==> config.mk <==
export PLATFORM = ihp-sg13g2
export DESIGN_NAME = dmem_arbiter
export DESIGN_NICKNAME = d
export VERILOG_FILES = /design/src/rtl/dmem_arbiter.sv
export SDC_FILE = /design/constraint.sdc
export NUM_CORES = 1
export LEC_CHECK = 0
export ABC_AREA = 1
export BUFFER_PORTS_ARGS = -buffer_cell sg13g2_buf_2
export CORE_UTILIZATION = 43
export DETAILED_ROUTE_END_ITERATION = 8
export PLACE_DENSITY = 0.83
export SYNTH_ARGS = -nofsm -noshare
export SYNTH_HDL_FRONTEND = slang
export SYNTH_SLANG_ARGS = --single-unit
==> constraint.sdc <==
create_clock -name clk -period 1.6 [get_ports clk]
set_input_delay 0.16 -clock clk [delete_from_list [all_inputs] [get_ports clk]]
set_output_delay 0.16 -clock clk [all_outputs]
set_load 0.1 [all_outputs]
==> src/rtl/dmem_arbiter.sv <==
// Two-port round-robin arbiter and sequencer for the single-port data memory.
// Port 0 is the CPU MEM stage, port 1 the debug/loader master; one access per 3 cycles.
module dmem_arbiter #(
    parameter int DW   = 64,
    parameter int SIZE = 1024
) (
    input  logic          clk,
    input  logic          rst_n,
    input  logic          req0,
    input  logic          we0,
    input  logic [DW-1:0] addr0,
    input  logic [DW-1:0] wdata0,
    output logic          ack0,
    output logic          err0,
    output logic [DW-1:0] rdata0,
    input  logic          req1,
    input  logic          we1,
    input  logic [DW-1:0] addr1,
    input  logic [DW-1:0] wdata1,
    output logic          ack1,
    output logic          err1,
    output logic [DW-1:0] rdata1,
    output logic          MemRead,
    output logic          MemWrite,
    output logic [DW-1:0] mem_addr,
    output logic [DW-1:0] mem_wdata,
    input  logic [DW-1:0] mem_rdata
);

    localparam logic [DW-1:0] ADDR_LIMIT = DW'(8 * SIZE);

    typedef enum logic [1:0] {
        IDLE,
        ACCESS,
        RESP
    } state_t;

    state_t        state;
    state_t        state_next;
    logic          last_grant;
    logic          grant_id;
    logic          cmd_id;
    logic          cmd_we;
    logic [DW-1:0] cmd_addr;
    logic [DW-1:0] cmd_wdata;
    logic [DW-1:0] resp_data;
    logic          cmd_bad;

    assign cmd_bad = (cmd_addr[2:0] != 3'b000) || (cmd_addr >= ADDR_LIMIT);

    // On a tie the port that was not granted last wins.
    always_comb begin
        grant_id = 1'b0;
        if (req0 && req1) begin
            grant_id = ~last_grant;
        end else if (req1) begin
            grant_id = 1'b1;
        end
    end

    always_ff @(posedge clk or negedge rst_n) begin
        if (!rst_n) begin
            state      <= IDLE;
            last_grant <= 1'b1;
            cmd_id     <= 1'b0;
            cmd_we     <= 1'b0;
            cmd_addr   <= '0;
            cmd_wdata  <= '0;
            resp_data  <= '0;
        end else begin
            state <= state_next;
            if (state == IDLE && (req0 || req1)) begin
                cmd_id     <= grant_id;
                last_grant <= grant_id;
                cmd_we     <= grant_id ? we1    : we0;
                cmd_addr   <= grant_id ? addr1  : addr0;
                cmd_wdata  <= grant_id ? wdata1 : wdata0;
            end
            if (state == ACCESS) begin
                resp_data <= (!cmd_bad && !cmd_we) ? mem_rdata : '0;
            end
        end
    end

    // Memory pins and acknowledges decode registered state only; no path from req.
    always_comb begin
        state_next = state;
        MemRead    = 1'b0;
        MemWrite   = 1'b0;
        mem_addr   = '0;
        mem_wdata  = '0;
        ack0       = 1'b0;
        ack1       = 1'b0;
        err0       = 1'b0;
        err1       = 1'b0;
        rdata0     = '0;
        rdata1     = '0;
        case (state)
            IDLE: begin
                if (req0 || req1) begin
                    state_next = ACCESS;
                end
            end
            ACCESS: begin
                state_next = RESP;
                if (!cmd_bad) begin
                    MemRead  = ~cmd_we;
                    MemWrite = cmd_we;
                    mem_addr = cmd_addr;
                    if (cmd_we) begin
                        mem_wdata = cmd_wdata;
                    end
                end
            end
            RESP: begin
                state_next = IDLE;
                if (cmd_id) begin
                    ack1   = 1'b1;
                    err1   = cmd_bad;
                    rdata1 = resp_data;
                end else begin
                    ack0   = 1'b1;
                    err0   = cmd_bad;
                    rdata0 = resp_data;
                end
            end
            default: state_next = IDLE;
        endcase
    end

endmodule

==> run metrics, run 1 <==
r2r startpoint=cmd_addr[42]; final setup violation count=102; H-tree levels=5; status=complete, but fails checks; max_slew headroom=around 87%; Setup crit start=cmd_addr[30]; Hold Crit Start=addr0[46]; CP Launch Type=flip-flop; CTS clk-pin slew, worst paths=~0.03 ns; worst hold slack=0.00684 ns; Final period util=124%; final worst slack=-0.390 ns; Synth area leaders=dfrbpq_1 (50%), nand2_1 (18%), nor2_1 (6.2%), nand3_1 (5.3%), buf_1 (3.7%); RePlAce Congestion=0.636; peak supply drop=0.0127 V; pre-CTS setup slack=-0.0520 ns; kind of critical path=reg -> out; per-cell routed wire length=45.9 microns; largest net degree at the start of global routing=17; critical path fanouts, max=8; vias in the first global route=~15000; Fillers=1050; first-pass GRT wire length=between 100 and 150 mm; Avg Synthesized Cell Area=roughly 14 sq um; row count=55; Final min period=1.99 ns; clk_skew=0.0160 ns; RSZ-0062 raised after global routing=true; failing checks=fanout limit, setup timing; post-synthesis sequential area ratio=50.2%; Max-cap violations=0; Sequential Area=9670 sq um; core area=43900 sq um; Initial DRC Count=roughly 2500; Top Ports=between 500 and 600; Worst Tran Pin Value=0.316 ns; top post-synthesis cells by count=nand2_1 (484), dfrbpq_1 (197), nor2_1 (165), nand3_1 (113), inv_1 (102); die extent in x=247 microns; Clock Latency Late Sink=between 0.3 and 0.4 ns; flops & latches, synth=197; Mapped Cells=around 1400; P_int=~0.015 W; clock share of power=22.0%; Netlist Area Pre-Place=19200 sq um; antenna cells=0; fin nets=2729; Area Growth Syn to Fin=97.5%; share of layout cells above drive strength 1=37.0%; via count of the routed design=roughly 17000; Metal4 WL=20.2 mm; crit path DAT=1.83 ns; Fin Setup TNS=-24.32 ns; count leader, synth=nand2_1; Metal3 WL=about 42 mm; Final Hold Viols=0; die area=60800 sq um; Total GRT Usage=21.3%; Synth Flop Type=dfrbpq_1; CTS sink cnt=197; Synth Warn #=1; sw power=0.00672 W; f_max=just over 0.5 GHz; well tap count=0; Top Layer Used=Metal5; remaining global-route overflow=0; number of max-fanout violations in the final report=1; area share of the largest cell type after synthesis=50.2%; Clock Tree Buf Depth=3; DRC errors left=0; initial antenna violation count=0; CP endpoint kind=primary output; fin area=around 38000 sq um; Sw Ratio=31.2%; type of the worst min-delay path=in -> reg; P_leak=slightly below 1000 nW; final wirelength=110 mm; Initial DRT Pass Iterations=5; logic gate share of total power=32.3%; Die Y=247 microns; TritonCTS clock tree=done; I/O Buffers=533; Routed Antenna Nets=0; P per Cell Area=567 nW/um^2; Starting Density=between 40% and 50%; Metal2 WL=about 48 mm; DP Area=around 30000 sq um; vias per inst=between 7 and 8; Synth cell types=23; Max Slew Vio Count=0; area of the multi-input gates=8340 sq um; worst endpoint required time=1.44 ns; largest area contributor in the netlist=dfrbpq_1; sequential cell fraction of total power=45.7%; HPWL Detailed=55.3 mm; CTS root buf=buf_8; final core occ=86.5%; Inserted Clock Buffers=49
[critical path, cell delays in order (launching register included)]
cell      delay, ns
dfrbpq_1       0.20
nor2_1         0.10
nand2_1        0.12
nor2_1         0.11
nand2_2        0.09
nor2_2         0.09
nand2_2        0.08
inv_2          0.04
nand2_2        0.11
buf_8          0.14
buf_1          0.10
nor2b_2        0.14
buf_16         0.13
[power by group through the flow]
stage                     registers (W)  logic, W  clock network, W
final                           0.00984   0.00695           0.00475
after global routing            0.00990   0.00721           0.00487
after CTS                       0.00953   0.00572           0.00453
after detailed placement        0.00953   0.00476                 0
after global placement          0.00948   0.00456                 0
after floorplan                 0.00932   0.00324                 0
[cells in the final DEF, fill, tap and decap left out, types with 11 or more instances in the layout]
cell and n:
tielo 54, nor2_2 115, inv_1 103, buf_2 383
nand3_1 113, buf_8 98, dfrbpq_1 189, nand2_2 12
nor3_2 11, nor2_1 52, buf_16 148, dlygate4sd3_1 303
buf_4 44, o21ai_1 18, nor2b_2 66, buf_1 122
a22oi_1 16, nand2_1 474, nand4_1 64
[metrics by stage]
step / instances / total power, W
after global placement: 2028 / 0.0140
after floorplan: 1451 / 0.0126
after detailed placement: 2028 / 0.0143
final: 2406 / 0.0215
after global routing: 2406 / 0.0220
after CTS: 2395 / 0.0198
[worst paths after layout]
| kind | depth (start not counted) | endpoint | slack, ns |
|---|---|---|---|
| worst min register to register | 1 | state[1] | 0.29 |
| worst max register to register | 12 | resp_data[4] | -0.19 |
| worst max-delay path | 12 | mem_wdata[1] | -0.39 |
| worst min-delay path | 3 | cmd_addr[46] | 0.007 |
| max in group asynchronous | 4 | cmd_addr[14] | 0.87 |
| min in group asynchronous | 1 | resp_data[9] | 0.05 |
[final cells by class]
class / instances / share of cell area, %
Tie cell: 54 / 1.03
Sequential cell: 197 / 25.4
Clock buffer: 49 / 3.96
Multi-Input combinational cell: 947 / 21.9
Inverter: 104 / 1.56
Timing Repair Buffer: 1050 / 46.0
Clock inverter: 5 / 0.0716
[cells by family (layout without fill, tap and decap cells)]
family          Yosys count  in the layout  share of synthesized area, %
simple gates            911            911                          38.4
buf+inv                 253           1208                          9.53
other cells               1             54                        0.0377
flops                   197            197                          50.2
compound gates           36             36                          1.86
[state kept, by name, indices dropped and copies added (netlist names)]
signal,count
cmd_addr,64
resp_data,64
cmd_we,1
cmd_wdata,64
state,2
last_grant,1
cmd_id,1
[metal layers]
layer   vias up  global-route usage [%]
Metal1     6446                       -
Metal2     8136                    53.6
Metal3     2134                    28.3
Metal4      152                    6.86
Metal5        -                  0.0454
[timing repair]
| action | 4_1_cts | 5_1_grt |
|---|---|---|
| pin swaps | 17 | 16 |
| gates resized for setup | 205 | 142 |
| setup buffers | 14 | 11 |
| hold buffers | 302 | 3 |
| endpoints found under the hold margin | 191 | 3 |
| endpoints found under the setup margin | 210 | 272 |
(Power assumes the default switching activity.)
==> run 2: changes to the inputs <==
HOLD_SLACK_MARGIN = 0.03   (was unset)
SETUP_SLACK_MARGIN = 0.02   (was unset)
==> run metrics, run 2 (synthesized netlist as in run 1, its figures left out) <==
Clock Tree Buf Depth=3 (unchanged); cell mode on critical path=nand2_2; via count of the routed design=17000 (+1.0%); Final period util=120% (-4.7 points); Final Hold Viols=0 (unchanged); CTS sink cnt=197 (unchanged); Metal2 WL=48.6 mm (+2.3%); final setup violation count=84 (-18%); DRC errors left=0 (unchanged); number of max-fanout violations in the final report=1 (unchanged); Final min period=1.92 ns (-0.0746 ns); f_max=0.522 GHz (+3.9%); Routed Antenna Nets=0 (unchanged); pre-CTS setup slack=-0.0520 ns (unchanged); I/O Buffers=533 (unchanged); type of the worst min-delay path=in -> reg; final worst slack=-0.315 ns (+0.0746 ns); largest net degree at the start of global routing=17 (unchanged); Max-cap violations=0 (unchanged); vias per inst=7.02 (+0.20%); critical path fanouts, max=8 (unchanged); Initial DRT Pass Iterations=5 (unchanged); peak supply drop=0.0129 V (+1.8%); Area Growth Syn to Fin=101%; CP Launch Type=flip-flop; Metal3 WL=43.0 mm (+3.2%); Die Y=247 microns (unchanged); antenna cells=0 (unchanged); commonest cells after routing, fill and taps aside=nand2_1 (472), buf_2 (374), dlygate4sd3_1 (319), dfrbpq_1 (178), buf_16 (149); crit path DAT=1.76 ns (-0.07 ns); Fillers=970 (-7.6%); core area=43900 sq um (unchanged); final wirelength=114 mm (+3.6%); CTS root buf=buf_8; share of layout cells above drive strength 1=38.3% (+1.3 points); Total Power=0.0218 W (+1.2%); Metal4 WL=22.1 mm (+9.5%); well tap count=0 (unchanged); die area=60800 sq um (unchanged); P_leak=969 nW (-1.5%); row count=55 (unchanged); worst endpoint required time=1.44 ns (about the same); Total GRT Usage=21.8% (+0.55 points); most common cell after layout, fill and taps aside=nand2_1; status=complete, but fails checks; vias in the first global route=15500 (+0.96%); Sequential Area=9690 sq um (+0.21%); CP cell instances=nor2_2 > nand2_1 > nor2_2 > nand2_2 > nor2b_2 > nand2_2 > inv_2 > nand2_2 > buf_8 > buf_16 > nor2b_2 > buf_16; area of the multi-input gates=8410 sq um (+0.89%); Inserted Clock Buffers=49 (unchanged); max incr delay on CP=0.21 ns (about the same); Initial DRC Count=2564 (+1.4%); kind of critical path=reg -> out; initial antenna violation count=0 (unchanged); H-tree levels=5 (unchanged); crit path max-delay cell type=dfrbpq_1; P per Cell Area=564 nW/um^2 (-0.47%); TritonCTS clock tree=done; Top Ports=588 (unchanged); CP delay by family, top=simple AND/OR/NAND/NOR gates; max_slew headroom=86.8% (-0.62 points); CP endpoint kind=primary output; first-pass GRT wire length=144 mm (+2.1%); RSZ-0062 raised after global routing=true; die extent in x=247 microns (unchanged); Max Slew Vio Count=0 (unchanged); Starting Density=43.8% (unchanged); remaining global-route overflow=0 (unchanged); WP buf/inv=4 (unchanged); per-cell routed wire length=47.2 microns (+2.8%); failing checks=fanout limit, setup timing; Largest regs=cmd_addr: 64 flops, cmd_wdata: 64 flops, resp_data: 64 flops; worst hold slack=0.0639 ns (+0.0570 ns); RePlAce Congestion=0.636 (unchanged); CTS clk-pin slew, worst paths=0.04 ns (about the same); Clock Latency Late Sink=0.38 ns (about the same); Worst Tran Pin Value=0.331 ns (+0.0155 ns); fin nets=2749 (+0.73%); HPWL Detailed=55.3 mm (unchanged); clk_skew=0.0159 ns (-0.000143 ns)
run 2: changes by cell type in the layout (fill, tap and decap cells not counted), sizes merged:
cell	previous run	this run
buf	795	800
dlygate4sd2	1	0
dlygate4sd3	303	319
run 2: power by group:
| group | internal [W] | switching, W | total [W] |
|---|---|---|---|
| Combinational | 0.00293 | 0.00418 | 0.00711 |
| Clock | 0.00298 | 0.00180 | 0.00478 |
| Sequential | 0.00896 | 0.000941 | 0.00990 |
| Total | 0.0149 | 0.00692 | 0.0218 |
run 2: area by class of cell:
| cell class | instances | share of cell area [%] |
|---|---|---|
| clock buffers | 49 | 3.89 |
| clock inverters | 5 | 0.0704 |
| inverters | 104 | 1.54 |
| multi-input cells | 947 | 21.8 |
| flip-flops and latches | 197 | 25.1 |
| tie cells | 54 | 1.01 |
| repair buffers | 1070 | 46.6 |
run 2: worst min-delay path, stage by stage:
cell and delay (ns):
buf_2 0.06, a22oi_1 0.08, o21ai_1 0.07
run 2: path summary, 6_finish.rpt:
| check | end | start | cells past startpoint | slack (ns) |
|---|---|---|---|---|
| max | mem_wdata[53] | cmd_addr[13] | 12 | -0.32 |
| min | cmd_wdata[32] | wdata1[32] | 3 | 0.06 |
| max reg2reg | cmd_wdata[29] | state[1] | 9 | -0.02 |
| min reg2reg | state[1] | state[1] | 1 | 0.29 |
| max in group asynchronous | cmd_addr[49] | rst_n | 5 | 0.48 |
| min in group asynchronous | resp_data[9] | rst_n | 2 | 0.47 |
run 2: per-layer routing:
metal | GRT usage [%] | vias to the layer above | part of all wire, %
Metal5 | 0.0965 | - | 0.64
Metal1 | - | 6483 | -
Metal2 | 54.2 | 8232 | 42
Metal4 | 7.51 | 103 | 19
Metal3 | 29.1 | 2224 | 38
run 2: per-stage QoR:
stage	std cells	cell area (sq um)	util [%]	setup TNS, ns
5_1_grt	2426	38600	88.0	-28.39
4_1_cts	2414	37700	86.0	-14.53
3_3_place_gp	2028	29500	67.2	0
2_1_floorplan	1451	19800	-	-57.41
6_report	2426	38600	88.0	-19.09
3_5_place_dp	2028	29500	67.2	-0.342
run 2: timing repair:
item	4_1_cts	5_1_grt
endpoints found under the hold margin	195	0
setup buffers	14	16
pin swaps	17	36
hold buffers	321	0
setup endpoints to repair	210	280
resized for setup	242	170
==> run 3: changes to the inputs <==
CORE_UTILIZATION = 52   (was 43)
MAX_ROUTING_LAYER = Metal4   (was unset)
PLACE_DENSITY = 0.95   (was 0.83)
==> run metrics, run 3 <==
status=aborted with a tool error; stage reached=4_1_cts; First Err=[ERROR DPL-0038] Utilization greater than 100%, impossible to legalize; Post-CTS Resized=212 (-12%); Inserted Clock Buffers=49 (unchanged); Mapped Cells=1398 (unchanged); top post-synthesis cells by count=nand2_1 (484), dfrbpq_1 (197), nor2_1 (165), nand3_1 (113), inv_1 (102); die extent in x=227 microns (-7.8%); Starting Density=53.0% (+9.2 points); Top Ports=588 (unchanged); flops & latches, synth=197 (unchanged); HPWL Detailed=60.4 mm (+9.1%); # Post-CTS Setup Buffers=18 (+4); CTS sink cnt=197 (unchanged); Synth cell types=23 (unchanged); area share of the largest cell type after synthesis=50.2% (unchanged); Synth area leaders=dfrbpq_1 (50%), nand2_1 (18%), nor2_1 (6.2%), nand3_1 (5.3%), buf_1 (3.7%); post-synthesis sequential area ratio=50.2% (unchanged); Synth Flop Type=dfrbpq_1; RePlAce Congestion=0.823 (+29%); count leader, synth=nand2_1; Synth Warn #=1 (unchanged); Clock Tree Buf Depth=3 (unchanged); count of hold-fix buffers inserted at cts=307 (-4.4%); I/O Buffers=533 (unchanged); Die Y=227 microns (-7.8%); Netlist Area Pre-Place=19200 sq um (unchanged); CTS root buf=buf_8; pre-CTS setup slack=-0.0146 ns (+0.0373 ns); Avg Synthesized Cell Area=13.8 sq um (unchanged); row count=50 (-9.1%); H-tree levels=5 (unchanged); largest area contributor in the netlist=dfrbpq_1
==> run 3: cell counts after synthesis <==
Identical to the previous run, type by type.
==> run 3: logic make-up after synthesis <==
kind of cell,count (synthesis),share of synthesized area [%]
compound gates,36,1.86
simple gates,911,38.4
buf+inv,253,9.53
flops,197,50.2
other cells,1,0.0377
==> run 3: through the flow <==
stage	cell area, sq um	std cells
2_1_floorplan	19800	1451
3_3_place_gp	28500	2032
3_5_place_dp	28600	2034
==> run 4: changes to the inputs <==
CORE_UTILIZATION = 40   (was 52)
HOLD_SLACK_MARGIN = unset   (was 0.03)
MAX_ROUTING_LAYER = unset   (was Metal4)
PLACE_DENSITY = unset   (was 0.95)
PLACE_DENSITY_LB_ADDON = 0.15   (was unset)
SETUP_SLACK_MARGIN = unset   (was 0.02)
==> run metrics, run 4 (synthesized netlist as in run 1, its figures left out) <==
status=complete, but fails checks; failing checks=fanout limit, setup timing; I/O Buffers=533 (unchanged); logic gate share of total power=a little under a third; Top Ports=588 (unchanged); Largest regs=cmd_addr: 64 flops, cmd_wdata: 64 flops, resp_data: 64 flops; Fillers=1365; number of max-fanout violations in the final report=1; clk_skew=0.0106 ns; peak supply drop=0.0121 V; CP cell instances=inv_1 > nand2_1 > nor3_2 > nor2b_2 > nand2_2 > inv_2 > nand2_2 > buf_8 > buf_16 > buf_16 > nor2b_2 > buf_16; Final period util=113%; row count=57 (+14%); Total GRT Usage=~16%; fin nets=2753; vias in the first global route=~14000; CP delay by family, top=simple AND/OR/NAND/NOR gates; Clock Latency Late Sink=0.38 ns; P per Cell Area=around 520 nW/um^2; kind of critical path=reg -> out; Final Hold Viols=0; remaining global-route overflow=0; clock share of power=about 22%; worst endpoint required time=~1.4 ns; max_slew headroom=88.7%; WP buf/inv=6; CP endpoint kind=primary output; Area Growth Syn to Fin=106%; Final min period=roughly 1.8 ns; largest net degree at the start of global routing=17; die extent in x=254 microns (+12%); Total Power=0.0207 W; Setup crit start=cmd_addr[24]; per-cell routed wire length=approximately 35 microns; reg2reg path depth=10; fin area=39500 sq um; Initial DRT Pass Iterations=5; CP Launch Type=flip-flop; share of layout cells above drive strength 1=37.3%; crit path DAT=around 1.7 ns; H-tree levels=5 (unchanged); TritonCTS clock tree=done; area of the multi-input gates=between 8000 and 9000 sq um; critical path fanouts, max=5; final wirelength=between 80 and 90 mm; sequential cell fraction of total power=46.6%; CTS sink cnt=197 (unchanged); Initial DRC Count=1299; vias per inst=5.89; r2r startpoint=cmd_addr[24]; P_int=0.0149 W; die area=64700 sq um; Worst Tran Pin Value=approximately 0.28 ns; Fin Setup TNS=-11.50 ns; Worst R2R Setup Slack=0.09 ns; DP Area=31000 sq um (+8.4%); via count of the routed design=14300; well tap count=0; type of the worst min-delay path=in -> reg; Clock Tree Buf Depth=3 (unchanged); RSZ-0062 raised after global routing=true; DRC errors left=0; final worst slack=-0.207 ns; Max Slew Vio Count=0; final setup violation count=between 70 and 80; f_max=0.554 GHz; core area=47200 sq um; most common cell after layout, fill and taps aside=nand2_1; Starting Density=40.8% (-12 points); final core occ=83.9%; cell mode on critical path=buf_16; Sw Ratio=between 20% and 30%; crit path max-delay cell type=dfrbpq_1; Routed Antenna Nets=0; HPWL Detailed=55.6 mm (-7.9%); CP Depth=12; CTS clk-pin slew, worst paths=about 0.030 ns; antenna cells=0; Max-cap violations=0; max incr delay on CP=0.19 ns; P_leak=1110 nW; initial antenna violation count=0; CP Capture Point=mem_wdata[45]; pre-CTS setup slack=-0.00511 ns (+0.00954 ns); commonest cells after routing, fill and taps aside=nand2_1 (474), buf_2 (370), dlygate4sd3_1 (319), dfrbpq_1 (193), buf_16 (188); Sequential Area=9660 sq um; R2R Path End=resp_data[5]; sw power=0.00578 W; CTS root buf=buf_8; Die Y=254 microns (+12%); RePlAce Congestion=0.634 (-23%); first-pass GRT wire length=120 mm; Inserted Clock Buffers=49 (unchanged)
run 4: power groups by stage:
stage | Combinational [W] | Clock [W] | Sequential, W
2_1_floorplan | 0.00324 | 0 | 0.00932
3_3_place_gp | 0.00452 | 0 | 0.00950
6_report | 0.00645 | 0.00460 | 0.00965
5_1_grt | 0.00689 | 0.00482 | 0.00973
3_5_place_dp | 0.00463 | 0 | 0.00954
4_1_cts | 0.00578 | 0.00457 | 0.00953
run 4: how the worst min path moves through the flow:
stage / endpoint / startpoint / cells past startpoint / slack (ns)
final: cmd_addr[62] / addr0[62] / 3 / 0.03
after detailed placement: state[1] / state[1] / 1 / 0.28
after global placement: state[1] / state[1] / 1 / 0.27
after floorplan: state[1] / state[1] / 1 / 0.25
after global routing: cmd_addr[62] / addr0[62] / 3 / 0.01
after CTS: cmd_addr[15] / addr0[15] / 3 / 0.001
run 4: layer usage:
metal   track usage (%)  share of wire (%)  wire length [microns]  up-vias
Metal5            0.133               0.22                    191        -
Metal4             2.22                8.4                   7200       10
Metal3             24.8                 42                  36100      871
Metal2             40.7                 49                  42300     6939
Metal1                -                  -                      -     6495
run 4: cell type report:
| type | instances | share of cell area, % |
|---|---|---|
| clock buffers | 49 | 3.80 |
| multi-input cells | 947 | 21.3 |
| clock inverters | 5 | 0.0688 |
| tie cells | 54 | 0.991 |
| inverters | 104 | 1.47 |
| flip-flops and latches | 197 | 24.4 |
| repair buffers | 1074 | 48.0 |
run 4: worst min-delay path: cells and delay by family:
family | cells | cell delay (ns)
buffers and inverters | 1 | 0.05
AND/OR/NAND/NOR | 2 | 0.12
run 4: through the flow:
stage | hold slack, ns | std cells
final | 0.0316 | 2430
after global routing | 0.0109 | 2430
after CTS | 0.00128 | 2425
after detailed placement | 0.278 | 2036
after global placement | 0.267 | 2034
after floorplan | 0.254 | 1451
run 4: what timing repair did:
action                                 CTS  global route
setup buffers                           17            12
setup endpoints to repair              194           294
endpoints found under the hold margin  193             0
hold buffers                           319             0
pin swaps                               14             8
gates resized for setup                198           120
